--- config.mk ---
export PLATFORM = asap7
export DESIGN_NAME = encoder_channel_ctrl
export DESIGN_NICKNAME = d
export VERILOG_FILES = /design/src/rtl/encoder_channel_ctrl.sv
export SDC_FILE = /design/constraint.sdc
export NUM_CORES = 1
export LEC_CHECK = 0
export BUFFER_PORTS_ARGS = -buffer_cell BUFx2_ASAP7_75t_R
export CAP_MARGIN = 25
export CORE_UTILIZATION = 30
export CORNER = BC
export CTS_CLUSTER_SIZE = 8
export DETAILED_ROUTE_END_ITERATION = 8
export HOLD_SLACK_MARGIN = 2.0
export PLACE_DENSITY_LB_ADDON = 0.25
export SYNTH_ARGS = -nofsm -noshare
export SYNTH_HDL_FRONTEND = slang
export SYNTH_SLANG_ARGS = --single-unit
--- constraint.sdc ---
# times in ps, capacitances in fF
create_clock -name clk -period 710 [get_ports clk]
set_input_delay 71 -clock clk [delete_from_list [all_inputs] [get_ports clk]]
set_output_delay 71 -clock clk [all_outputs]
set_load 1 [all_outputs]
--- src/rtl/encoder_channel_ctrl.sv ---
// rtl/encoder_channel_ctrl.sv - encoder/button driven RGB channel value registers
// Optional detent acceleration is built when ENC_ACCEL_EN is defined.
module encoder_channel_ctrl #(
    parameter int WIDTH           = 8,
    parameter int INCREMENT       = 1,
    parameter int DEBOUNCE_CYCLES = 16,
    parameter int ACCEL_WINDOW    = 1024
) (
    input  logic             clk,
    input  logic             reset,
    input  logic             a,
    input  logic             b,
    input  logic             btn,
    output logic [WIDTH-1:0] red,
    output logic [WIDTH-1:0] green,
    output logic [WIDTH-1:0] blue,
    output logic [1:0]       sel,
    output logic             changed
);

    localparam int CW = (DEBOUNCE_CYCLES > 2) ? $clog2(DEBOUNCE_CYCLES) : 1;
    localparam logic [CW-1:0]  CNT_LAST = CW'(DEBOUNCE_CYCLES - 1);
    localparam logic [WIDTH:0] MAXV     = {1'b0, {WIDTH{1'b1}}};
    localparam logic [WIDTH:0] STEP_1   = (WIDTH+1)'(INCREMENT);

    // Parameter sanity is checked once at elaboration.
    if (DEBOUNCE_CYCLES < 2 || ACCEL_WINDOW < 1) begin : g_param_check
        $error("encoder_channel_ctrl: DEBOUNCE_CYCLES must be >= 2 and ACCEL_WINDOW >= 1");
    end

    typedef enum logic [1:0] {SEL_R = 2'd0, SEL_G = 2'd1, SEL_B = 2'd2} sel_t;

    sel_t           sel_q;
    logic           old_a, old_b;
    logic [3:0]     dec;
    logic           up_step, dn_step;
    logic [WIDTH:0] cur, step_amt, sum, nxt;
    logic [CW-1:0]  cnt;
    logic           level;
    logic           mismatch, flip, press;

    assign sel = sel_q;
    assign dec = {a, old_a, b, old_b};

    assign mismatch = (btn != level);
    assign flip     = mismatch && (cnt == CNT_LAST);
    assign press    = flip && btn;

`ifdef ENC_ACCEL_EN
    localparam int GW = $clog2(ACCEL_WINDOW + 1);
    localparam logic [GW-1:0]  GAP_MAX = GW'(ACCEL_WINDOW);
    localparam logic [WIDTH:0] STEP_4  = (WIDTH+1)'(4 * INCREMENT);

    logic [GW-1:0] gap;
    logic          last_up;

    // Fast repeated turns in one direction take a 4x step.
    assign step_amt = ((gap < GAP_MAX) && (last_up == up_step)) ? STEP_4 : STEP_1;

    // Cycles since the last step and its direction; a new channel starts unaccelerated.
    always_ff @(posedge clk) begin
        if (reset || press) begin
            gap     <= GAP_MAX;
            last_up <= 1'b0;
        end else if (up_step || dn_step) begin
            gap     <= '0;
            last_up <= up_step;
        end else if (gap < GAP_MAX) begin
            gap <= gap + 1'b1;
        end
    end
`else
    assign step_amt = STEP_1;
`endif

    // Quadrature decode and saturating next value of the selected channel.
    always_comb begin
        up_step = (dec == 4'b1000) || (dec == 4'b0111);
        dn_step = (dec == 4'b0010) || (dec == 4'b1101);
        case (sel_q)
            SEL_G:   cur = {1'b0, green};
            SEL_B:   cur = {1'b0, blue};
            default: cur = {1'b0, red};
        endcase
        sum = cur + step_amt;
        nxt = cur;
        if (up_step) begin
            nxt = (sum > MAXV) ? MAXV : sum;
        end else if (dn_step) begin
            nxt = (cur < step_amt) ? '0 : cur - step_amt;
        end
    end

    // Phase history, channel registers and the change strobe.
    always_ff @(posedge clk) begin
        if (reset) begin
            old_a   <= 1'b0;
            old_b   <= 1'b0;
            red     <= '0;
            green   <= '0;
            blue    <= '0;
            changed <= 1'b0;
        end else begin
            old_a   <= a;
            old_b   <= b;
            changed <= (nxt != cur);
            if (nxt != cur) begin
                case (sel_q)
                    SEL_G:   green <= nxt[WIDTH-1:0];
                    SEL_B:   blue  <= nxt[WIDTH-1:0];
                    default: red   <= nxt[WIDTH-1:0];
                endcase
            end
        end
    end

    // Button debounce: accept a new level after it has persisted long enough.
    always_ff @(posedge clk) begin
        if (reset) begin
            cnt   <= '0;
            level <= 1'b0;
        end else if (flip) begin
            cnt   <= '0;
            level <= btn;
        end else if (mismatch) begin
            cnt <= cnt + 1'b1;
        end else begin
            cnt <= '0;
        end
    end

    // Channel selection FSM, advanced by debounced presses only.
    always_ff @(posedge clk) begin
        if (reset) begin
            sel_q <= SEL_R;
        end else if (press) begin
            case (sel_q)
                SEL_R:   sel_q <= SEL_G;
                SEL_G:   sel_q <= SEL_B;
                default: sel_q <= SEL_R;
            endcase
        end
    end

endmodule

==> results of run 1 <==
==> cell usage after synthesis (all sizes together), types with 3 or more instances <==
| master | n |
|---|---|
| NAND3 | 6 |
| OR4 | 3 |
| AND3 | 17 |
| AND4 | 4 |
| OR2 | 5 |
| AO221 | 6 |
| OR3 | 6 |
| INV | 32 |
| AO21 | 22 |
| BUF | 16 |
| OAI21 | 6 |
| OA211 | 25 |
| AND2 | 14 |
| NAND2 | 31 |
| NOR2 | 12 |
| DFFHQN | 34 |
| XNOR2 | 6 |
| AOI221 | 4 |
| OA21 | 7 |
==> final cells by class <==
type	count	area (um2)	share of cell area
inverters	32	1.44	0.0401
well taps	76	2.22	0.0615
repair buffers	31	2.26	0.0628
clock inverters	3	0.248	0.00688
multi-input cells	184	19.6	0.543
flip-flops and latches	34	9.91	0.275
clock buffers	5	0.365	0.0101
==> power groups by stage <==
stage	clock [W]	combinational, W	sequential [W]
after CTS	0.0000417	0.0000421	0.0000774
after global routing	0.0000449	0.0000442	0.0000776
after detailed placement	0	0.0000419	0.0000803
after global placement	0	0.0000420	0.0000803
after floorplan	0	0.0000375	0.0000799
final	0.0000412	0.0000419	0.0000774
==> worst reg2reg max path, stage delays in order (launching register included) <==
cell and delay, ps:
DFFHQNx1 86, INVx1 31, AND2x2 32, AOI221x1 35
OR4x2 47, OAI21x1 21, AO21x1 55, AND3x1 30
AO21x1 12
==> metrics by stage <==
step           cell area, um2  utilization  worst slack (ps)  total power, W
6_report                 36.0        0.337               354        0.000161
3_5_place_dp             35.4        0.331               357        0.000122
4_1_cts                  36.0        0.337               357        0.000161
5_1_grt                  36.0        0.337               338        0.000167
3_3_place_gp             35.4        0.331               360        0.000122
2_1_floorplan            33.1            -               433        0.000117
==> per-layer routing <==
metal  track usage  vias to the layer above
M2           0.131                     1336
M1               -                      969
M7               0                        -
M4          0.0186                       27
M6               0                        0
M5          0.0162                        0
M3           0.111                      112
==> flip-flops by register name, indices dropped and copies added (netlist names) <==
name / count
blue: 8
level: 1
green: 8
sel: 2
old_b: 1
cnt: 4
red: 8
old_a: 1
changed: 1
==> cells by family after synthesis <==
family                    after synthesis
buffers and inverters                  48
AOI/OAI and AO/OA                      76
xor gates and xnor gates                7
DFF                                    34
and+or+nand+nor                       101
==> worst max-delay path by stage <==
stage,end,cells after the start,slack (ps),startpoint
2_1_floorplan,red[7]$_SDFFE_PP0P_,11,433,sel[0]$_SDFFE_PP0P_
3_3_place_gp,red[5]$_SDFFE_PP0P_,8,360,sel[0]$_SDFFE_PP0P_
3_5_place_dp,blue[5]$_SDFFE_PP0P_,8,357,sel[0]$_SDFFE_PP0P_
4_1_cts,blue[5]$_SDFFE_PP0P_,8,357,sel[0]$_SDFFE_PP0P_
5_1_grt,blue[1]$_SDFFE_PP0P_,7,338,sel[0]$_SDFFE_PP0P_
6_report,blue[5]$_SDFFE_PP0P_,8,354,sel[0]$_SDFFE_PP0P_
==> impl_metrics.py, run 1 <==
metrics = {
    "finish": {
        "drive_gt1_frac": 0.349,
        "diodes": 0,
        "area_growth_pct": 8.95,
        "layout_common_cells": "36 x BUFx2, 34 x DFFHQNx1, 31 x INVx1, 31 x NAND2x1, 25 x OA211x2",
        "nNetsFinal": 293,
        "final_common_cell": "BUFx2",
        "fill_cells": 527,
        "instances_no_fill": 365,
    },
    "logic_synthesis": {
        "ys_types": 35,
        "yosys.area_share.simple": 0.288,
        "ys_warn_count": 1,
        "synth.largest_area_cell": "DFFHQNx1",
        "synth_xor_area_frac": 0.0344,
        "ys_ff_latch": 34,
        "ys_seq_area_frac": 0.300,
        "synth_cells": 266,
        "synth_top_cell_area_share": 0.300,
        "synth_area_per_cell_um2": 0.124,
        "synth_nets": 271,
        "synth_compound_area_frac": 0.269,
        "synth_area_leaders": "DFFHQNx1 30%, OA211x2 8.8%, NAND2x1 8.2%",
        "syn_area_um2": 33.1,
        "synth_comb_area_leader": "simple AND/OR/NAND/NOR gates",
        "async_flop_share": 0,
        "synth_top_flop_cell": "DFFHQNx1",
        "synthAdderAreaFrac": 0,
    },
    "floorplanning": {
        "die_w_um": 12.5,
        "std_cell_rows": 38,
        "fp.dieH_um": 12.5,
        "dieArea_um2": 156,
        "core_region_area_um2": 107,
        "pin_count": 32,
        "start_util": 0.309,
    },
    "drt": {
        "wl_m4_um": 48,
        "dr_wl_m3_um": 333,
        "remaining_drc_errors": 0,
        "drt_iter0_drc": 35,
        "routed_wl_um": 706,
        "dr.pass1.iters": 3,
        "top_layer": "M5",
        "via_per_inst": 6.70,
        "wl_m2_um": 301,
        "post_drt_wl_per_cell_um": 1.93,
        "antenna_left": 0,
        "via_count": 2444,
    },
    "cts": {
        "cts_buffer_depth": 2,
        "clkLatencyLatePin_ps": 40,
        "ctsHoldBuffers": 0,
        "cts_root_buf": "BUFx2",
        "clk_pin_slew_worst_paths_ps": 28,
        "cts_sinks": 34,
        "cts_setup_buffers": 0,
        "tritoncts": "built",
        "cts_resized": 0,
        "htreeDepth": 2,
        "cts_inserted_buffers": 5,
    },
    "critical_path": {
        "cp_max_fo": 20,
        "path_cells": "INVx1 -> AND2x2 -> AOI221x1 -> OR4x2 -> OAI21x1 -> AO21x1 -> AND3x1 -> AO21x1",
        "slowest_delay_ps": 86,
        "cpMaxStageDelayCell": "DFFHQNx1",
        "start_kind": "flip-flop",
        "path_common_cell": "AO21x1",
        "crit_type": "reg -> reg",
        "worstRegToRegCells": 8,
        "cp-end-kind": "flip-flop",
        "worst_r2r_endpoint": "blue[5]$_SDFFE_PP0P_",
        "path_buf_inv": 1,
        "path_delay_family": "compound AO/OA/AOI/OAI gates",
        "critPathRequiredTime_ps": 743,
        "crit_arrival_ps": 388,
        "rrSetupSlack_ps": 354,
        "timing.rr.start": "sel[0]$_SDFFE_PP0P_",
    },
    "timing": {
        "holdWs_ps": 43.7,
        "relSlewSlack": 0.543,
        "period_needed_ps": 356,
        "tightest_slew_ps": 146,
        "skew_ps": 4.48,
        "max_freq_ghz": 2.81,
        "hold_viol_final": 0,
        "final.period_utilization": 0.501,
        "drv_slew": 0,
        "fin_tns_setup_ps": 0,
        "setup-violations-final": 0,
        "rsz0062_at_grt": "no",
    },
    "job": {
        "drv_cap": 0,
    },
    "grt": {
        "grt-ovfl-total": 0,
        "grt_pass1_wl_um": 1100,
        "grt_pass1_vias": 2232,
        "grt_usage": 0.0567,
        "grt_max_degree": 33,
    },
    "worst_hold_path": {
        "min-delay-start": "a",
        "min_path_type": "in -> reg",
        "min_to": "old_a$_SDFF_PP0_",
        "holdPathStages": 2,
    },
    "power_and_ir_drop": {
        "max-vdd-ir-drop_uv": 1110,
        "p_int_w": 0.000107,
        "power.leakage_nw": 23.3,
        "pwr-share-seq": 0.482,
        "pwr-share-clk": 0.257,
        "p_comb_frac": 0.261,
        "p_per_area_mw_per_mm2": 4460,
        "netSwitchingFraction": 0.334,
        "p_switching_w": 0.0000536,
    },
    "placement": {
        "dp_cells": 357,
        "hpwl_um": 545,
        "finalWeightedCongestion": 0.549,
        "numPortBuffers": 31,
    },
    "status": {
        "status": "finished, final reports clean",
    },
}
Note: power is estimated with default switching activity, not from simulation.
==> inputs of run 2 (changes only) <==
- clock period: 710 -> 370 ps (I/O delays scaled with it)
==> run 2 against run 1 <==
Effect of this change: cell count increased by 0.55%; hold slack got worse by 34 ps; global-route usage about the same; sequential share of layout area decreased by 0.18 points; register-to-register slack got worse by 310 ps; clock skew decreased by 0.69 ps; critical path depth unchanged; combinational power increased by 95%; die area unchanged; cell area increased by 0.65%; sequential power increased by 91%.
==> impl_metrics.py, run 2 (synthesized netlist as in run 1, its figures left out) <==
metrics = {
    "critical_path": {
        "crit_type": "reg -> reg",
        "timing.rr.start": "sel[1]$_SDFFE_PP0P_",
        "worstRegToRegCells": 8,
        "worst_r2r_endpoint": "green[5]$_SDFFE_PP0P_",
        "worstSetupEndpoint": "green[5]$_SDFFE_PP0P_",
        "slowest_delay_ps": 66,
        "crit_arrival_ps": 358,
        "cpMaxStageDelayCell": "DFFHQNx1",
        "path_cells": "XNOR2x1 -> AND2x2 -> AO221x1 -> OR4x2 -> OAI21x1 -> AO21x1 -> AND3x1 -> AO21x1",
        "rrSetupSlack_ps": 45,
        "startpoint": "sel[1]$_SDFFE_PP0P_",
        "path_common_cell": "AO21x1",
        "critPathRequiredTime_ps": 403,
        "cp-end-kind": "flip-flop",
        "start_kind": "flip-flop",
        "cp_max_fo": 16,
    },
    "floorplanning": {
        "pin_count": 32,
        "start_util": 0.309,
        "core_region_area_um2": 107,
        "die_w_um": 12.5,
        "fp.dieH_um": 12.5,
        "dieArea_um2": 156,
        "std_cell_rows": 38,
    },
    "timing": {
        "setup-violations-final": 0,
        "hold_viol_final": 0,
        "period_needed_ps": 325,
        "final.period_utilization": 0.879,
        "fin_tns_setup_ps": 0,
        "relSlewSlack": 0.523,
        "drv_slew": 0,
        "rsz0062_at_grt": "no",
        "tightest_slew_ps": 153,
        "holdWs_ps": 9.31,
        "skew_ps": 3.79,
        "max_freq_ghz": 3.07,
    },
    "status": {
        "status": "finished, final reports clean",
    },
    "cts": {
        "htreeDepth": 2,
        "cts_setup_buffers": 0,
        "cts_buffer_depth": 2,
        "clkLatencyLatePin_ps": 40,
        "cts_inserted_buffers": 5,
        "ctsHoldBuffers": 0,
        "tritoncts": "built",
        "cts_resized": 0,
        "cts_sinks": 34,
        "cts_root_buf": "BUFx2",
        "clk_pin_slew_worst_paths_ps": 29,
    },
    "drt": {
        "dr.pass1.iters": 2,
        "via_per_inst": 6.75,
        "remaining_drc_errors": 0,
        "via_count": 2478,
        "antenna_left": 0,
        "routed_wl_um": 706,
        "post_drt_wl_per_cell_um": 1.92,
        "drt_iter0_drc": 44,
    },
    "job": {
        "drv_cap": 0,
    },
    "power_and_ir_drop": {
        "max-vdd-ir-drop_uv": 1790,
        "p_per_area_mw_per_mm2": 8560,
        "total_power_w": 0.000310,
        "power.leakage_nw": 23.7,
    },
    "grt": {
        "grt_pass1_vias": 2172,
        "grt_max_degree": 33,
        "grt-ovfl-total": 0,
        "grt_usage": 0.0564,
        "grt_pass1_wl_um": 1100,
    },
    "placement": {
        "dp_cells": 359,
        "numPortBuffers": 31,
        "hpwl_um": 534,
        "finalWeightedCongestion": 0.579,
    },
    "finish": {
        "instances_no_fill": 367,
        "nNetsFinal": 295,
        "layout_common_cells": "36 x BUFx2, 34 x DFFHQNx1, 31 x INVx1, 31 x NAND2x1, 25 x OA211x2",
        "area_growth_pct": 9.66,
        "final_common_cell": "BUFx2",
        "post-route-util": 0.339,
        "diodes": 0,
        "reg_top3": "blue: 8 flops, green: 8 flops, red: 8 flops",
        "drive_gt1_frac": 0.354,
    },
    "worst_hold_path": {
        "min_path_type": "in -> reg",
    },
}
run 2: cell types whose count changed in the layout (fill, tap and decap cells not counted), sizes merged:
cell	previous run	this run
BUF	36	38
run 2: how the worst min path moves through the flow:
stage / slack [ps] / from / cells after the start / to
after global routing: 7 / a / 2 / old_a$_SDFF_PP0_
final: 9 / a / 2 / old_a$_SDFF_PP0_
after CTS: 9 / a / 2 / old_a$_SDFF_PP0_
after detailed placement: 45 / cnt[3]$_SDFF_PP0_ / 2 / cnt[3]$_SDFF_PP0_
after global placement: 45 / cnt[3]$_SDFF_PP0_ / 2 / cnt[3]$_SDFF_PP0_
after floorplan: 40 / a / 1 / old_a$_SDFF_PP0_
run 2: through the flow:
| step | instance area (um2) | worst slack, ps |
|---|---|---|
| 2_1_floorplan | 33.1 | 93.5 |
| 3_3_place_gp | 35.6 | 51.2 |
| 3_5_place_dp | 35.6 | 48.1 |
| 4_1_cts | 36.2 | 48.2 |
| 5_1_grt | 36.2 | 34.8 |
| 6_report | 36.2 | 44.8 |
run 2: report_power, final:
part / leakage (nW) / switching [W] / internal, W / total (W)
clock network: 0.397 / 0.0000563 / 0.0000238 / 0.0000801
registers: 5.58 / 0.00000419 / 0.000144 / 0.000148
logic: 17.7 / 0.0000437 / 0.0000381 / 0.0000818
total: 23.7 / 0.000104 / 0.000206 / 0.000310
run 2: area by class of cell:
cell class	count	area, um2
fill	533	70.7
sequential	34	9.91
multi-input combinational	184	19.6
timing repair buffer	33	2.49
clock inverter	3	0.248
inverter	32	1.44
tap	76	2.22
clock buffer	5	0.365
run 2: per-layer routing:
layer	GRT usage	vias to the layer above	share of wire	wire [um]
M1	-	973	-	-
M7	0	-	0	0
M3	0.107	144	0.47	330
M2	0.138	1334	0.42	298
M6	0	0	0	0
M5	0.0162	0	0.033	23
M4	0.0149	27	0.075	53
run 2: worst max-delay path: cells and delay by family (launching register included):
family / cells / cell delay [ps]
AO/OA/AOI/OAI: 4 / 123
XOR/XNOR: 1 / 34
flip-flops: 1 / 66
AND/OR/NAND/NOR: 3 / 88
==> inputs of run 3 (changes only) <==
- ABC_AREA: not set -> 1
==> run 3 against run 2 <==
Effect of this change: clock skew down 1.2 ps; clock power up 4.2%; largest power group is now combinational cells; cell area up 23%; non-clock buffer count up 3; critical endpoint is now red[7]$_SDFFE_PP0P_; cell count up 27%; combinational power rose to 3.6 times the previous value; via count up 8.5%; sequential power up 16%; core utilization up 0.48 points; largest cell class unchanged; highest routed layer unchanged; global-route usage up 0.15 points.
==> impl_metrics.py, run 3 <==
metrics = {
    "critical_path": {
        "worst_r2r_endpoint": "red[7]$_SDFFE_PP0P_",
        "cp_max_fo": 9,
        "rrSetupSlack_ps": 37,
        "worstSetupEndpoint": "red[7]$_SDFFE_PP0P_",
        "critPathRequiredTime_ps": 401,
        "crit_arrival_ps": 364,
        "timing.rr.start": "sel[1]$_SDFFE_PP0P_",
        "cp-end-kind": "flip-flop",
        "worstRegToRegCells": 13,
        "startpoint": "sel[1]$_SDFFE_PP0P_",
        "crit_type": "reg -> reg",
        "start_kind": "flip-flop",
    },
    "cts": {
        "clk_pin_slew_worst_paths_ps": 15,
        "tritoncts": "built",
        "cts_setup_buffers": 0,
        "ctsHoldBuffers": 0,
        "cts_inserted_buffers": 5,
        "clkLatencyLatePin_ps": 41,
        "cts_resized": 0,
        "cts_root_buf": "BUFx4",
        "htreeDepth": 2,
        "cts_buffer_depth": 2,
        "cts_sinks": 34,
    },
    "timing": {
        "setup-violations-final": 0,
        "period_needed_ps": 333,
        "skew_ps": 2.58,
        "tightest_slew_ps": 95.6,
        "rsz0062_at_grt": "no",
        "final.period_utilization": 0.899,
        "max_freq_ghz": 3.01,
        "hold_viol_final": 0,
        "fin_tns_setup_ps": 0,
        "holdWs_ps": 9.20,
        "relSlewSlack": 0.701,
        "setup_ws_ps": 37.3,
        "drv_slew": 0,
    },
    "logic_synthesis": {
        "synth_nets": 352,
        "ys_warn_count": 1,
        "synth.largest_area_cell": "DFFHQNx1",
        "synth_top_flop_cell": "DFFHQNx1",
        "synth_area_leaders": "DFFHQNx1 25%, NOR2x1 17%, OAI21x1 9.1%",
        "synth_area_per_cell_um2": 0.114,
        "synth_compound_area_frac": 0.174,
        "ys_seq_area_frac": 0.250,
        "synth_top_cell_area_share": 0.250,
        "ys_types": 25,
        "async_flop_share": 0,
        "synthAdderAreaFrac": 0,
        "ys_ff_latch": 34,
        "synth_comb_area_leader": "simple AND/OR/NAND/NOR gates",
        "synth_cells": 347,
        "synth_most_common_cell": "NOR2x1",
        "syn_area_um2": 39.7,
        "synth_common_cells": "79 x NOR2x1, 48 x INVx1, 40 x NAND2x1",
        "synth_xor_area_frac": 0.0485,
        "yosys.area_share.simple": 0.447,
    },
    "placement": {
        "hpwl_um": 664,
        "place_area_um2": 44.0,
        "numPortBuffers": 31,
        "pre_cts_ws_ps": 38.6,
        "finalWeightedCongestion": 0.562,
    },
    "drt": {
        "dr.pass1.iters": 4,
        "remaining_drc_errors": 0,
        "drt_iter0_drc": 53,
        "via_count": 2689,
        "antenna_left": 0,
        "post_drt_wl_per_cell_um": 1.73,
        "via_per_inst": 5.77,
        "routed_wl_um": 806,
    },
    "finish": {
        "final_common_cell": "NOR2x1",
        "nNetsFinal": 388,
        "final_design_area_no_fill_um2": 44.6,
        "fill_cells": 666,
        "area_growth_pct": 12.5,
        "layout_common_cells": "79 x NOR2x1, 48 x INVx1, 40 x NAND2x1",
        "drive_gt1_frac": 0.275,
        "reg_top3": "blue: 8 flops, green: 8 flops, red: 8 flops",
        "diodes": 0,
    },
    "grt": {
        "grt_max_degree": 27,
        "grt-ovfl-total": 0,
        "grt_pass1_vias": 2676,
        "grt_pass1_wl_um": 1320,
        "grt_usage": 0.0579,
    },
    "job": {
        "drv_cap": 0,
    },
    "floorplanning": {
        "fp.dieH_um": 13.5,
        "pin_count": 32,
        "die_w_um": 13.5,
        "start_util": 0.305,
        "std_cell_rows": 42,
        "dieArea_um2": 182,
        "core_region_area_um2": 130,
    },
    "power_and_ir_drop": {
        "p_per_area_mw_per_mm2": 12400,
        "power.leakage_nw": 27.8,
        "total_power_w": 0.000554,
        "max-vdd-ir-drop_uv": 3180,
    },
    "status": {
        "status": "finished, final reports clean",
    },
    "worst_hold_path": {
        "min_path_type": "in -> reg",
    },
}
run 3: worst max-delay path: stages, from the launching register on:
cell and delay [ps]:
DFFHQNx1 59, INVx2 30, NOR2x1 42, AOI22x1 25
NAND2x2 18, NAND2x2 13, INVx1 11, NAND2x2 17
NOR2x2 18, NOR2x2 13, OAI21x1 9, AOI21x1 34
NAND2x1 16, AOI21x1 11
run 3: per-layer routing:
metal	GRT usage	wire (um)
M2	0.139	358
M3	0.112	383
M4	0.0214	55
M5	0.00808	9
M6	0	0
M7	0	0
run 3: cell families (layout without fill, tap and decap cells):
family / after synthesis / in the layout
AOI/OAI and AO/OA: 62 / 62
buffers and inverters: 60 / 95
xor gates and xnor gates: 12 / 12
and+or+nand+nor: 179 / 179
DFF: 34 / 34
run 3: area by class of cell:
type / instances / area, um2 / area share
Clock buffer: 6 / 0.627 / 0.0140
Inverter: 53 / 2.42 / 0.0542
Timing Repair Buffer: 36 / 2.70 / 0.0604
Multi-Input combinational cell: 253 / 26.5 / 0.594
Tap cell: 84 / 2.45 / 0.0549
Sequential cell: 34 / 9.91 / 0.222
run 3: where the power goes:
group	leakage [nW]	internal [W]	total (W)	switching (W)
registers	5.57	0.000161	0.000172	0.0000113
clock network	0.468	0.0000389	0.0000835	0.0000445
logic	21.8	0.000116	0.000298	0.000183
run 3: worst min-delay path by stage:
| stage | start | endpoint | cells past startpoint |
|---|---|---|---|
| 2_1_floorplan | b | old_b$_SDFF_PP0_ | 2 |
| 3_3_place_gp | cnt[0]$_SDFF_PP0_ | cnt[0]$_SDFF_PP0_ | 1 |
| 3_5_place_dp | cnt[0]$_SDFF_PP0_ | cnt[0]$_SDFF_PP0_ | 1 |
| 4_1_cts | reset | red[0]$_SDFFE_PP0P_ | 2 |
| 5_1_grt | reset | red[0]$_SDFFE_PP0P_ | 2 |
| 6_report | reset | red[0]$_SDFFE_PP0P_ | 2 |
run 3: metrics by stage:
stage | util | instances
global placement | 0.339 | 460
detailed placement | 0.339 | 460
floorplan | - | 347
CTS | 0.344 | 466
global route | 0.344 | 466
finish | 0.344 | 466
